### src/rtl/uart_tx_frame.sv
// UART transmitter: start bit, DATA_BITS data bits LSB first, optional parity, STOP_BITS stop bits.
// Optional parity bit is enabled by defining UART_TX_PARITY_EN.
module uart_tx_frame #(
  parameter int unsigned CLK_FREQUENCE = 50_000_000,
  parameter int unsigned BAUD_RATE     = 9600,
  parameter int unsigned DATA_BITS     = 8,
  parameter int unsigned STOP_BITS     = 1,
  parameter int unsigned PARITY_ODD    = 0
) (
  input  logic                 clk,
  input  logic                 rst_n,
  input  logic                 tx_start,
  input  logic [DATA_BITS-1:0] tx_data,
  output logic                 tx_busy,
  output logic                 tx_done,
  output logic                 tx
);

  localparam int unsigned BAUD_CNT = CLK_FREQUENCE / BAUD_RATE;
  localparam int unsigned CNT_W    = (BAUD_CNT > 1) ? $clog2(BAUD_CNT) : 1;
  localparam int unsigned IDX_W    = $clog2(DATA_BITS + 1);

  // Reject configurations the frame logic cannot represent.
  if (BAUD_CNT < 2) begin : g_bad_baud
    $error("uart_tx_frame: BAUD_CNT must be at least 2");
  end
  if (DATA_BITS < 5 || DATA_BITS > 9) begin : g_bad_data
    $error("uart_tx_frame: DATA_BITS must be 5..9");
  end
  if (STOP_BITS < 1 || STOP_BITS > 2) begin : g_bad_stop
    $error("uart_tx_frame: STOP_BITS must be 1 or 2");
  end
  if (PARITY_ODD > 1) begin : g_bad_parity
    $error("uart_tx_frame: PARITY_ODD must be 0 or 1");
  end

  typedef enum logic [2:0] {
    S_IDLE,
    S_START,
    S_DATA,
`ifdef UART_TX_PARITY_EN
    S_PARITY,
`endif
    S_STOP
  } state_t;

  state_t               r_state;
  logic [CNT_W-1:0]     r_baud_cnt;
  logic [IDX_W-1:0]     r_bit_idx;
  logic [DATA_BITS-1:0] r_shift;
  logic                 r_tx;
  logic                 r_busy;
  logic                 r_done;
`ifdef UART_TX_PARITY_EN
  logic                 r_par;
`endif
  logic                 w_bit_end;

  assign w_bit_end = (r_baud_cnt == CNT_W'(BAUD_CNT - 1));

  // Outputs are registered one cycle behind the state, so the line follows the FSM by a clock.
  always_ff @(posedge clk or negedge rst_n) begin
    if (!rst_n) begin
      r_state    <= S_IDLE;
      r_baud_cnt <= '0;
      r_bit_idx  <= '0;
      r_shift    <= '0;
      r_tx       <= 1'b1;
      r_busy     <= 1'b0;
      r_done     <= 1'b0;
`ifdef UART_TX_PARITY_EN
      r_par      <= 1'b0;
`endif
    end else begin
      r_busy     <= (r_state != S_IDLE);
      r_done     <= (r_state == S_IDLE) && r_busy;
      r_baud_cnt <= w_bit_end ? '0 : r_baud_cnt + CNT_W'(1);
      case (r_state)
        S_IDLE: begin
          r_tx       <= 1'b1;
          r_baud_cnt <= '0;
          if (tx_start) begin
            r_shift   <= tx_data;
            r_bit_idx <= '0;
            r_state   <= S_START;
`ifdef UART_TX_PARITY_EN
            r_par     <= (^tx_data) ^ 1'(PARITY_ODD);
`endif
          end
        end
        S_START: begin
          r_tx <= 1'b0;
          if (w_bit_end) begin
            r_bit_idx <= '0;
            r_state   <= S_DATA;
          end
        end
        S_DATA: begin
          r_tx <= r_shift[0];
          if (w_bit_end) begin
            r_shift <= r_shift >> 1;
            if (r_bit_idx == IDX_W'(DATA_BITS - 1)) begin
              r_bit_idx <= '0;
`ifdef UART_TX_PARITY_EN
              r_state   <= S_PARITY;
`else
              r_state   <= S_STOP;
`endif
            end else begin
              r_bit_idx <= r_bit_idx + IDX_W'(1);
            end
          end
        end
`ifdef UART_TX_PARITY_EN
        S_PARITY: begin
          r_tx <= r_par;
          if (w_bit_end) begin
            r_state <= S_STOP;
          end
        end
`endif
        S_STOP: begin
          r_tx <= 1'b1;
          // Bit index doubles as the stop-bit counter.
          if (w_bit_end) begin
            if (r_bit_idx == IDX_W'(STOP_BITS - 1)) begin
              r_bit_idx <= '0;
              r_state   <= S_IDLE;
            end else begin
              r_bit_idx <= r_bit_idx + IDX_W'(1);
            end
          end
        end
        default: begin
          r_tx    <= 1'b1;
          r_state <= S_IDLE;
        end
      endcase
    end
  end

  assign tx      = r_tx;
  assign tx_busy = r_busy;
  assign tx_done = r_done;

endmodule
### config.mk
export PLATFORM = ihp-sg13g2
export DESIGN_NAME = uart_tx_frame
export DESIGN_NICKNAME = d
export VERILOG_FILES = /design/src/rtl/uart_tx_frame.sv
export SDC_FILE = /design/constraint.sdc
export NUM_CORES = 1
export LEC_CHECK = 0
export ABC_AREA = 1
export BUFFER_PORTS_ARGS = -buffer_cell sg13g2_buf_2
export CORE_MARGIN = 24
export CORE_UTILIZATION = 55
export CTS_BUF_LIST = sg13g2_buf_2
export DETAILED_ROUTE_END_ITERATION = 12
export MAX_ROUTING_LAYER = Metal4
export PLACE_DENSITY = 0.8
export SYNTH_ARGS = -nofsm -noshare
export SYNTH_HDL_FRONTEND = slang
export SYNTH_SLANG_ARGS = --single-unit
### constraint.sdc
create_clock -name clk -period 1.4 [get_ports clk]
set_input_delay 0.35 -clock clk [delete_from_list [all_inputs] [get_ports clk]]
set_output_delay 0.35 -clock clk [all_outputs]
set_load 0.02 [all_outputs]
==> impl_results.md, run 1 <==
- Status: finished clean
- Metal4 Wirelength: 315 um
- Crit path max-delay family: simple AND/OR/NAND/NOR gates
- Register share of total power: 62.1%
- Top Ports: 14
- Initial antenna violation count: 0
- WHS Endpoint: tx
- Setup TNS: 0 ns
- CP max FO: 5
- Achievable Freq: 0.745 GHz
- Synth warnings: 1
- Die width: 116 um
- Final Hold Fails: 0
- CTS H-tree depth: 3
- HP Start: r_shift[0]
- Detailed placement HPWL: 3160 um
- Setup crit end kind: flip-flop
- Arr. time, crit path: 1.46 ns
- Synthesized flop and latch total: 30
- Metal2 layer wirelength in the final routing: 2450 um
- Final Instance Area: 2960 um2
- Pre-antenna DRT Iters: 4
- Worst reg2reg path depth: 7
- Worst min path class: flip-flop to flip-flop
- Largest net degree at the start of global routing: 9
- Startpoint types: flip-flop
- Grt Metal3 use: 6.22%
- CTS root buffer: buf_2
- Kind of critical path: flip-flop to flip-flop
- Initial Util: 58.9%
- Max-fanout violation count: 0
- Clock share of power: 12.4%
- FF-to-FF Start: r_baud_cnt[0]
- Most used routing layer: Metal2
- Pleak: 103 nW
- Crit-path cells: nand3_1 > nor3_2 > nand4_1 > nor3_2 > nand3_1 > nand2b_2 > nor2b_2
- Fin. max-slew vios: 0
- Layout cell share with drive strength beyond 1: 15.0%
- Largest stage delay on the critical path: 0.20 ns
- Area growth syn-to-layout: 14.9%
- Vias in the first global route: 1215
- Detailed-route DRC error count: 0
- Non-Filler Instances: 214
- Post-Synthesis Cell Area: 2580 um2
- Syn avg cell area: 15.3 um2
- P_int: 1.93 mW
- VDD IR max: 0.00664 V
- CTS tree: done
- Relative slew slack: 91.4%
- Metal3 wire length: 1720 um
- Post-synthesis sequential area ratio: 57.0%
- Worst skew pair latency: 0.24 ns
- Critical path startpoint: r_baud_cnt[0]
- Sink Count: 30
- Global route overflow: 0
- Wirelength per Cell: 20.9 um
- Initial DRC Count: 75
- Placed Cells incl. Taps: 193
- Syn Nets: 180
- GRT Util Overall: 6.34%
- Mapped Cells: 169
- Core area: 4380 um2
- Worst r2r dst: r_baud_cnt[12]
- Clock slew at reported path FFs: 0.05 ns
- CTS Buf Count: 9
- Port Buffers: 13
- Fin crit period: 1.34 ns
- Fin crit share: 95.9%
- Most common cell after layout, fill and taps aside: nor2_1
- DR vias: 1264
- Post-DP Area: 2790 um2
- Full die area: 13600 um2
- RD Place Congestion: 0.569
- Worst path required time: 1.52 ns
- P_sw: 0.715 mW
- # Taps: 0
- Total Wirelength: 4480 um
- CTS max path bufs: 2
- Global-route wire length before repair: 6920 um
- Routing usage on Metal2: 12.5%
- MaxCap Viol Count: 0
- DRT antenna net count: 0
- Sw Ratio: 27.0%
- Worst Clk Skew: 0.0139 ns
- Setup-failing EPs final: 0
- R2r setup slk: 0.06 ns
- Layout Nets: 225
- PwrDens: 894 nW/um2
- Row Count: 17
- Die Y: 116 um
- CP max stage cell: dfrbpq_2
- Routed vias/inst: 5.91
- Crit path buf inv count: 0
- Netlist cell types: 21
- N_diodes: 0
- Worst hold stages: 1
- Slew @ Worst Pin: 0.215 ns
- Most frequent cells in the layout: nor2_1, inv_1, dfrbpq_1
- GR Util Metal4: 0.374%
- Comb power frac: 25.5%
- Unrepaired setup endpoints after global routing: true
[final cells by class]
| type | count | area, um2 |
|---|---|---|
| sequential | 30 | 1470 |
| fill | 218 | 1420 |
| clock buffer | 9 | 81.6 |
| clock inverter | 2 | 10.9 |
| multi-input combinational | 109 | 942 |
| inverter | 28 | 152 |
| timing repair buffer | 36 | 303 |
[kinds of logic (layout without fill, tap and decap cells)]
logic type / after synthesis / after routing / synth area share [%]
AOI/OAI and AO/OA: 28 / 28 / 10.1
xor gates and xnor gates: 1 / 1 / 0.563
buffers and inverters: 30 / 75 / 6.47
DFF: 30 / 30 / 57.0
and+or+nand+nor: 80 / 80 / 25.8
[worst register-to-register path, stage by stage (launching register included)]
cell and delay, ns:
dfrbpq_2 0.20, nand3_1 0.17, nor3_2 0.16, nand4_1 0.19, nor3_2 0.19, nand3_1 0.18, nand2b_2 0.05, nor2b_2 0.09
[per-layer routing]
metal | share of wire (%) | vias up
Metal2 | 55 | 552
Metal3 | 38 | 59
Metal5 | 0 | -
Metal1 | - | 653
Metal4 | 7.0 | 0
[through the flow]
stage               setup WS [ns]  total power [mW]  util (%)  hold slack, ns
detailed placement          0.109              2.30      63.8           0.261
floorplan                   0.201              2.07         -           0.248
global placement            0.205              2.26      63.8           0.258
global route              -0.0629              2.81      67.6           0.276
finish                     0.0571              2.65      67.6           0.277
CTS                        0.0932              2.62      65.9           0.270
[registers in the layout, summed over array words and instances (netlist names)]
| register | flops |
|---|---|
| r_shift | 8 |
| r_bit_idx | 4 |
| tx | 1 |
| tx_busy | 1 |
| r_state | 2 |
| tx_done | 1 |
| r_baud_cnt | 13 |
[timing repair]
action                     CTS  global route
setup buffers                0            10
setup endpoints to repair    0             5
hold buffers                 0             0
resized for setup            0             2
[power groups by stage]
stage,Clock [mW],Sequential [mW],Combinational [mW]
global route,0.369,1.67,0.773
global placement,0,1.64,0.616
detailed placement,0,1.66,0.645
CTS,0.334,1.64,0.650
floorplan,0,1.64,0.427
finish,0.327,1.64,0.676
[Yosys cell counts, drive strengths merged]
| library cell | count | area (um2) |
|---|---|---|
| nor2b | 2 | 21.8 |
| and2 | 3 | 27.2 |
| buf | 2 | 14.5 |
| inv | 28 | 152 |
| nand2b | 2 | 23.6 |
| nand4 | 4 | 43.5 |
| dfrbpq | 30 | 1470 |
| nor2 | 32 | 236 |
| nor3 | 10 | 105 |
| nand3b | 1 | 12.7 |
| nand2 | 22 | 160 |
| xnor2 | 1 | 14.5 |
| a22oi | 1 | 10.8 |
| o21ai | 12 | 109 |
| a21oi | 15 | 142 |
| nand3 | 4 | 36.3 |
[how the worst max path moves through the flow]
stage	endpoint	cells past startpoint
4_1_cts	r_baud_cnt[12]	7
3_3_place_gp	r_baud_cnt[12]	7
3_5_place_dp	r_baud_cnt[12]	7
6_report	r_baud_cnt[12]	7
2_1_floorplan	r_baud_cnt[12]	7
5_1_grt	r_baud_cnt[12]	7
Note: power is estimated with default switching activity, not from simulation.
==> run 2: changes to the inputs <==
--- a/config.mk
+++ b/config.mk
@@ -5,7 +5,6 @@
 export SDC_FILE = /design/constraint.sdc
 export NUM_CORES = 1
 export LEC_CHECK = 0
-export ABC_AREA = 1
 export BUFFER_PORTS_ARGS = -buffer_cell sg13g2_buf_2
 export CORE_MARGIN = 24
 export CORE_UTILIZATION = 55
==> run 2 against run 1 <==
- wire length rose by 9.2%
- count of clock-buffer cells in the layout did not move
- power decreased by 46%
- fmax rose by 8.5%
- die area is 4.2% higher
- highest routed layer unchanged
- largest power group unchanged
==> impl_results.md, run 2 <==
- Final Hold Fails: 0
- Register area: 1470 um2
- CP max FO: 7
- Synth area leader: dfrbpq_1
- Mapped Cells: 168
- CTS tree: done
- Area growth syn-to-layout: 9.85%
- Largest register FFs: 13
- Global route overflow: 0
- PwrDens: 474 nW/um2
- Detailed-route DRC error count: 0
- Synthesized flop and latch total: 30
- Netlist cell types: 26
- # Taps: 0
- Startpoint types: flip-flop
- MaxCap Viol Count: 0
- Crit-path cells: nor2b_1 > nand4_1 > nor4_2 > buf_1 > a221oi_1
- Fin. max-slew vios: 0
- CTS root buffer: buf_2
- Row Count: 18
- Layout cell share with drive strength beyond 1: 12.9%
- Syn Nets: 179
- Relative slew slack: 89.5%
- Initial Util: 57.6%
- Count leader, synth: dfrbpq_1
- Post-DP Area: 2940 um2
- Post-synthesis sequential area ratio: 53.2%
- Post_cts resized: 0
- Worst skew pair latency: 0.25 ns
- VDD IR max: 0.00270 V
- Final Instance Area: 3040 um2
- Routed vias/inst: 6.54
- Fin util: 63.2%
- DRT antenna net count: 0
- CTS Buf Count: 9
- Most frequent cells in the layout: dfrbpq_1, nor2_1, buf_2
- Sink Count: 30
- Worst reg2reg path depth: 5
- Detailed placement HPWL: 3800 um
- Synth cell count leaders: dfrbpq_1, nor2_1, inv_1, nand2_1, nand4_1
- Top Ports: 14
- Fin crit share: 88.4%
- Most common cell after layout, fill and taps aside: dfrbpq_1
- Setup crit end kind: flip-flop
- Initial antenna violation count: 0
- Max-fanout violation count: 0
- Status: finished clean
- FF-to-FF Start: r_baud_cnt[12]
- Slew @ Worst Pin: 0.263 ns
- Post-Synthesis Cell Area: 2760 um2
- Setup-failing EPs final: 0
- Worst Clk Skew: 0.0127 ns
- Pre-CTS WS: 0.103 ns
- Yosys top cell area share: 53.2%
- Pre-antenna DRT Iters: 4
- Postcts setup bufs: 0
- GRT Util Overall: 7.34%
- Clock slew at reported path FFs: 0.06 ns
- Syn avg cell area: 16.4 um2
- Wirelength per Cell: 24.3 um
- Pleak: 123 nW
- CP max stage cell: nand4_1
- N_diodes: 0
- Layout Nets: 212
- Synth warnings: 1
- CTS max path bufs: 2
- Worst r2r dst: r_shift[5]
- Die width: 119 um
- Achievable Freq: 0.808 GHz
- CTS H-tree depth: 3
- Full die area: 14100 um2
- Core area: 4800 um2
- Total Wirelength: 4890 um
- Vias in the first global route: 1352
- Worst setup margin: 0.162 ns
- Crit path max-delay family: simple AND/OR/NAND/NOR gates
- Largest stage delay on the critical path: 0.25 ns
- R2r setup slk: 0.16 ns
- Unrepaired setup endpoints after global routing: false
- Hold buffer count at CTS: 0
- Global-route wire length before repair: 8180 um
- Area occupied by multi-input gates: 1150 um2
- Most flops, register: r_baud_cnt
- Fillers: 247
- Critical path startpoint: r_baud_cnt[12]
- Fin crit period: 1.24 ns
- Largest net degree at the start of global routing: 9
- Top_reg_cell synth: dfrbpq_1
- Crit path capture: r_shift[5]
- Overall power: 1.44 mW
- Die Y: 119 um
- Initial DRC Count: 85
- Synth area leaders: dfrbpq_1, nor2_1, xnor2_1
- Arr. time, crit path: 1.34 ns
- Kind of critical path: flip-flop to flip-flop
- RD Place Congestion: 0.593
- Worst path required time: 1.50 ns
- Port Buffers: 13
- Crit path buf inv count: 1
- Worst min path class: input pin to flip-flop
- Setup TNS: 0 ns
- DR vias: 1314
- Top flop regs: r_baud_cnt x13, r_shift x8, r_bit_idx x4
- Critical Path Stages: 5
[run 2: per-layer routing]
metal   wire length, um  vias to the layer above  track usage (%)
Metal1                -                      662                -
Metal2             2730                      608             14.1
Metal3             1980                       44             7.71
Metal4              178                        0            0.134
Metal5                0                        -                -
[run 2: report_power, final]
group	internal (mW)	total (mW)	switching [mW]
Clock	0.130	0.328	0.198
Combinational	0.00985	0.0251	0.0153
Sequential	1.08	1.08	0
[run 2: worst min-delay path by stage]
stage | end | cells after the start | from | slack (ns)
3_5_place_dp | tx_done | 1 | tx_busy | 0.27
2_1_floorplan | tx | 1 | r_shift[0] | 0.26
4_1_cts | r_shift[1] | 3 | tx_data[1] | 0.27
6_report | r_shift[1] | 3 | tx_data[1] | 0.28
3_3_place_gp | tx_done | 1 | tx_busy | 0.26
5_1_grt | r_shift[0] | 3 | tx_data[0] | 0.26
[run 2: layout make-up]
type                            count  area share, %
Sequential cell                    30           48.4
Multi-Input combinational cell    114           37.9
Timing Repair Buffer               27           7.23
Inverter                           19           3.41
Clock buffer                        9           2.69
Clock inverter                      2          0.359
[run 2: logic make-up after synthesis]
family / count (synthesis) / share of synthesized area, %
mux: 1 / 0.657
xor+xnor: 12 / 6.30
simple gates: 80 / 25.5
flops: 30 / 53.2
compound gates: 21 / 8.99
buf+inv: 24 / 5.32
[run 2: worst min-delay path: cells and delay by family]
kind                   cells  cell delay, ns
AND/OR/NAND/NOR            1            0.06
AO/OA/AOI/OAI              1            0.04
buffers and inverters      1            0.06
[run 2: stage by stage]
stage	std cells	hold slack, ns
4_1_cts	201	0.271
5_1_grt	201	0.259
3_5_place_dp	190	0.274
2_1_floorplan	168	0.257
6_report	201	0.283
3_3_place_gp	190	0.262
==> run 3: changes to the inputs <==
--- a/config.mk
+++ b/config.mk
@@ -5,10 +5,11 @@
 export SDC_FILE = /design/constraint.sdc
 export NUM_CORES = 1
 export LEC_CHECK = 0
-export BUFFER_PORTS_ARGS = -buffer_cell sg13g2_buf_2
+export BUFFER_PORTS_ARGS = -buffer_cell sg13g2_buf_4
 export CORE_MARGIN = 24
 export CORE_UTILIZATION = 55
 export CTS_BUF_LIST = sg13g2_buf_2
+export CTS_CLUSTER_SIZE = 4
 export DETAILED_ROUTE_END_ITERATION = 12
 export MAX_ROUTING_LAYER = Metal4
 export PLACE_DENSITY = 0.8
==> run 3 against run 2 <==
- critical path depth is the same
- clock power down 3%
- sequential power hardly changed
- global-route usage shrank 0.52 points
- sequential share of layout area is 1.5 points lower
- die area stayed put
- non-clock buffer count up 2
- core utilization up 2.0 points
- via count decreased by 2.6%
- setup slack worse by 0.032 ns
==> impl_results.md, run 3 (synthesized netlist as in run 2, its figures left out) <==
- Metal2 layer wirelength in the final routing: 2350 um
- Most frequent cells in the layout: dfrbpq_1, nor2_1, inv_1
- CP max stage cell: nand4_1
- Wirelength per Cell: 22.6 um
- Max-fanout violation count: 0
- Top flop regs: r_baud_cnt x13, r_shift x8, r_bit_idx x4
- Initial antenna violation count: 0
- Detailed-route DRC error count: 0
- Most flops, register: r_baud_cnt
- Clock slew at reported path FFs: 0.05 ns
- Largest stage delay on the critical path: 0.25 ns
- Relative slew slack: 90.4%
- Metal4 Wirelength: 139 um
- Total Wirelength: 4580 um
- Crit path max-delay family: simple AND/OR/NAND/NOR gates
- Worst path required time: 1.49 ns
- # Taps: 0
- Pre-antenna DRT Iters: 4
- Most common cell after layout, fill and taps aside: dfrbpq_1
- Layout cell share with drive strength beyond 1: 13.3%
- CP max FO: 7
- Die width: 119 um
- Overall power: 1.44 mW
- CTS max path bufs: 2
- Port Buffers: 13
- Worst Clk Skew: 0.0153 ns
- Placed Cells incl. Taps: 192
- Kind of critical path: flip-flop to flip-flop
- Routed vias/inst: 6.31
- PwrDens: 459 nW/um2
- Status: finished clean
- Die Y: 119 um
- RD Place Congestion: 0.587
- Fin util: 65.2%
- Sink Count: 30
- Setup TNS: 0 ns
- MaxCap Viol Count: 0
- Area growth syn-to-layout: 13.3%
- GRT Util Overall: 6.83%
- CTS Buf Count: 9
- Largest net degree at the start of global routing: 9
- Setup crit end kind: flip-flop
- Pre-CTS WS: 0.144 ns
- DR vias: 1280
- CTS H-tree depth: 3
- Detailed placement HPWL: 3500 um
- Non-Filler Instances: 203
- CTS root buffer: buf_2
- Largest register FFs: 13
- Full die area: 14100 um2
- Vias in the first global route: 1299
- Worst setup margin: 0.130 ns
- Arr. time, crit path: 1.36 ns
- Initial DRC Count: 86
- Unrepaired setup endpoints after global routing: false
- Fillers: 234
- Fin. max-slew vios: 0
- Top Ports: 14
- Worst min path class: flip-flop to flip-flop
- Row Count: 18
- Crit path buf inv count: 1
- Fin crit share: 90.7%
- Achievable Freq: 0.788 GHz
- Final Hold Fails: 0
- Global route overflow: 0
- VDD IR max: 0.00237 V
- DRT antenna net count: 0
- N_diodes: 0
- Global-route wire length before repair: 7700 um
- Fin crit period: 1.27 ns
- Worst skew pair latency: 0.23 ns
- Metal3 wire length: 2100 um
- Core area: 4800 um2
- CTS tree: done
- Slew @ Worst Pin: 0.242 ns
- Startpoint types: flip-flop
- Initial Util: 57.6%
- Crit-path cells: nor2_1 > nand4_1 > nor4_2 > buf_1 > a221oi_1
- Layout Nets: 214
- Pleak: 121 nW
- Setup-failing EPs final: 0
run 3: layout make-up:
| type | instances | area [um2] | area share, % |
|---|---|---|---|
| multi-input cells | 114 | 1160 | 37.1 |
| clock buffers | 9 | 81.6 | 2.61 |
| repair buffers | 29 | 305 | 9.73 |
| inverters | 19 | 103 | 3.30 |
| flip-flops and latches | 30 | 1470 | 46.9 |
| clock inverters | 2 | 10.9 | 0.348 |
run 3: routing by layer:
metal / GRT usage, % / up-vias / share of wire [%]
Metal3: 7.84 / 32 / 46
Metal4: 0 / 0 / 3.0
Metal5: - / - / 0
Metal2: 12.3 / 584 / 51
Metal1: - / 664 / -
run 3: power by group:
part           total (mW)  internal, mW  switching [mW]
Sequential           1.08          1.08               0
Clock               0.319         0.130           0.189
Combinational      0.0330        0.0167          0.0162
Total                1.44          1.23           0.205
run 3: worst paths after layout:
kind / start / end / slack [ns] / cells after the start
min: tx_busy / tx_done / 0.28 / 1
min in group asynchronous: rst_n / r_shift[6] / 0.33 / 1
max reg2reg: r_baud_cnt[8] / r_shift[5] / 0.13 / 5
max in group asynchronous: rst_n / r_shift[2] / 0.78 / 2
min reg2reg: tx_busy / tx_done / 0.28 / 1
max: r_baud_cnt[8] / r_shift[5] / 0.13 / 5
run 3: through the flow:
step	area (um2)	hold slack, ns
after floorplan	2760	0.257
after global placement	3020	0.264
after detailed placement	3020	0.269
after CTS	3120	0.285
after global routing	3130	0.285
final	3130	0.280
run 3: what timing repair did:
action / 4_1_cts / 5_1_grt
setup endpoints to repair: 0 / 1
setup buffers: 0 / 0
resized for setup: 0 / 2
hold buffers: 0 / 0
run 3: worst reg2reg max path: stages, from the launching register on:
cell	delay, ns
dfrbpq_1	0.24
nor2_1	0.09
nand4_1	0.25
nor4_2	0.24
buf_1	0.20
a221oi_1	0.12
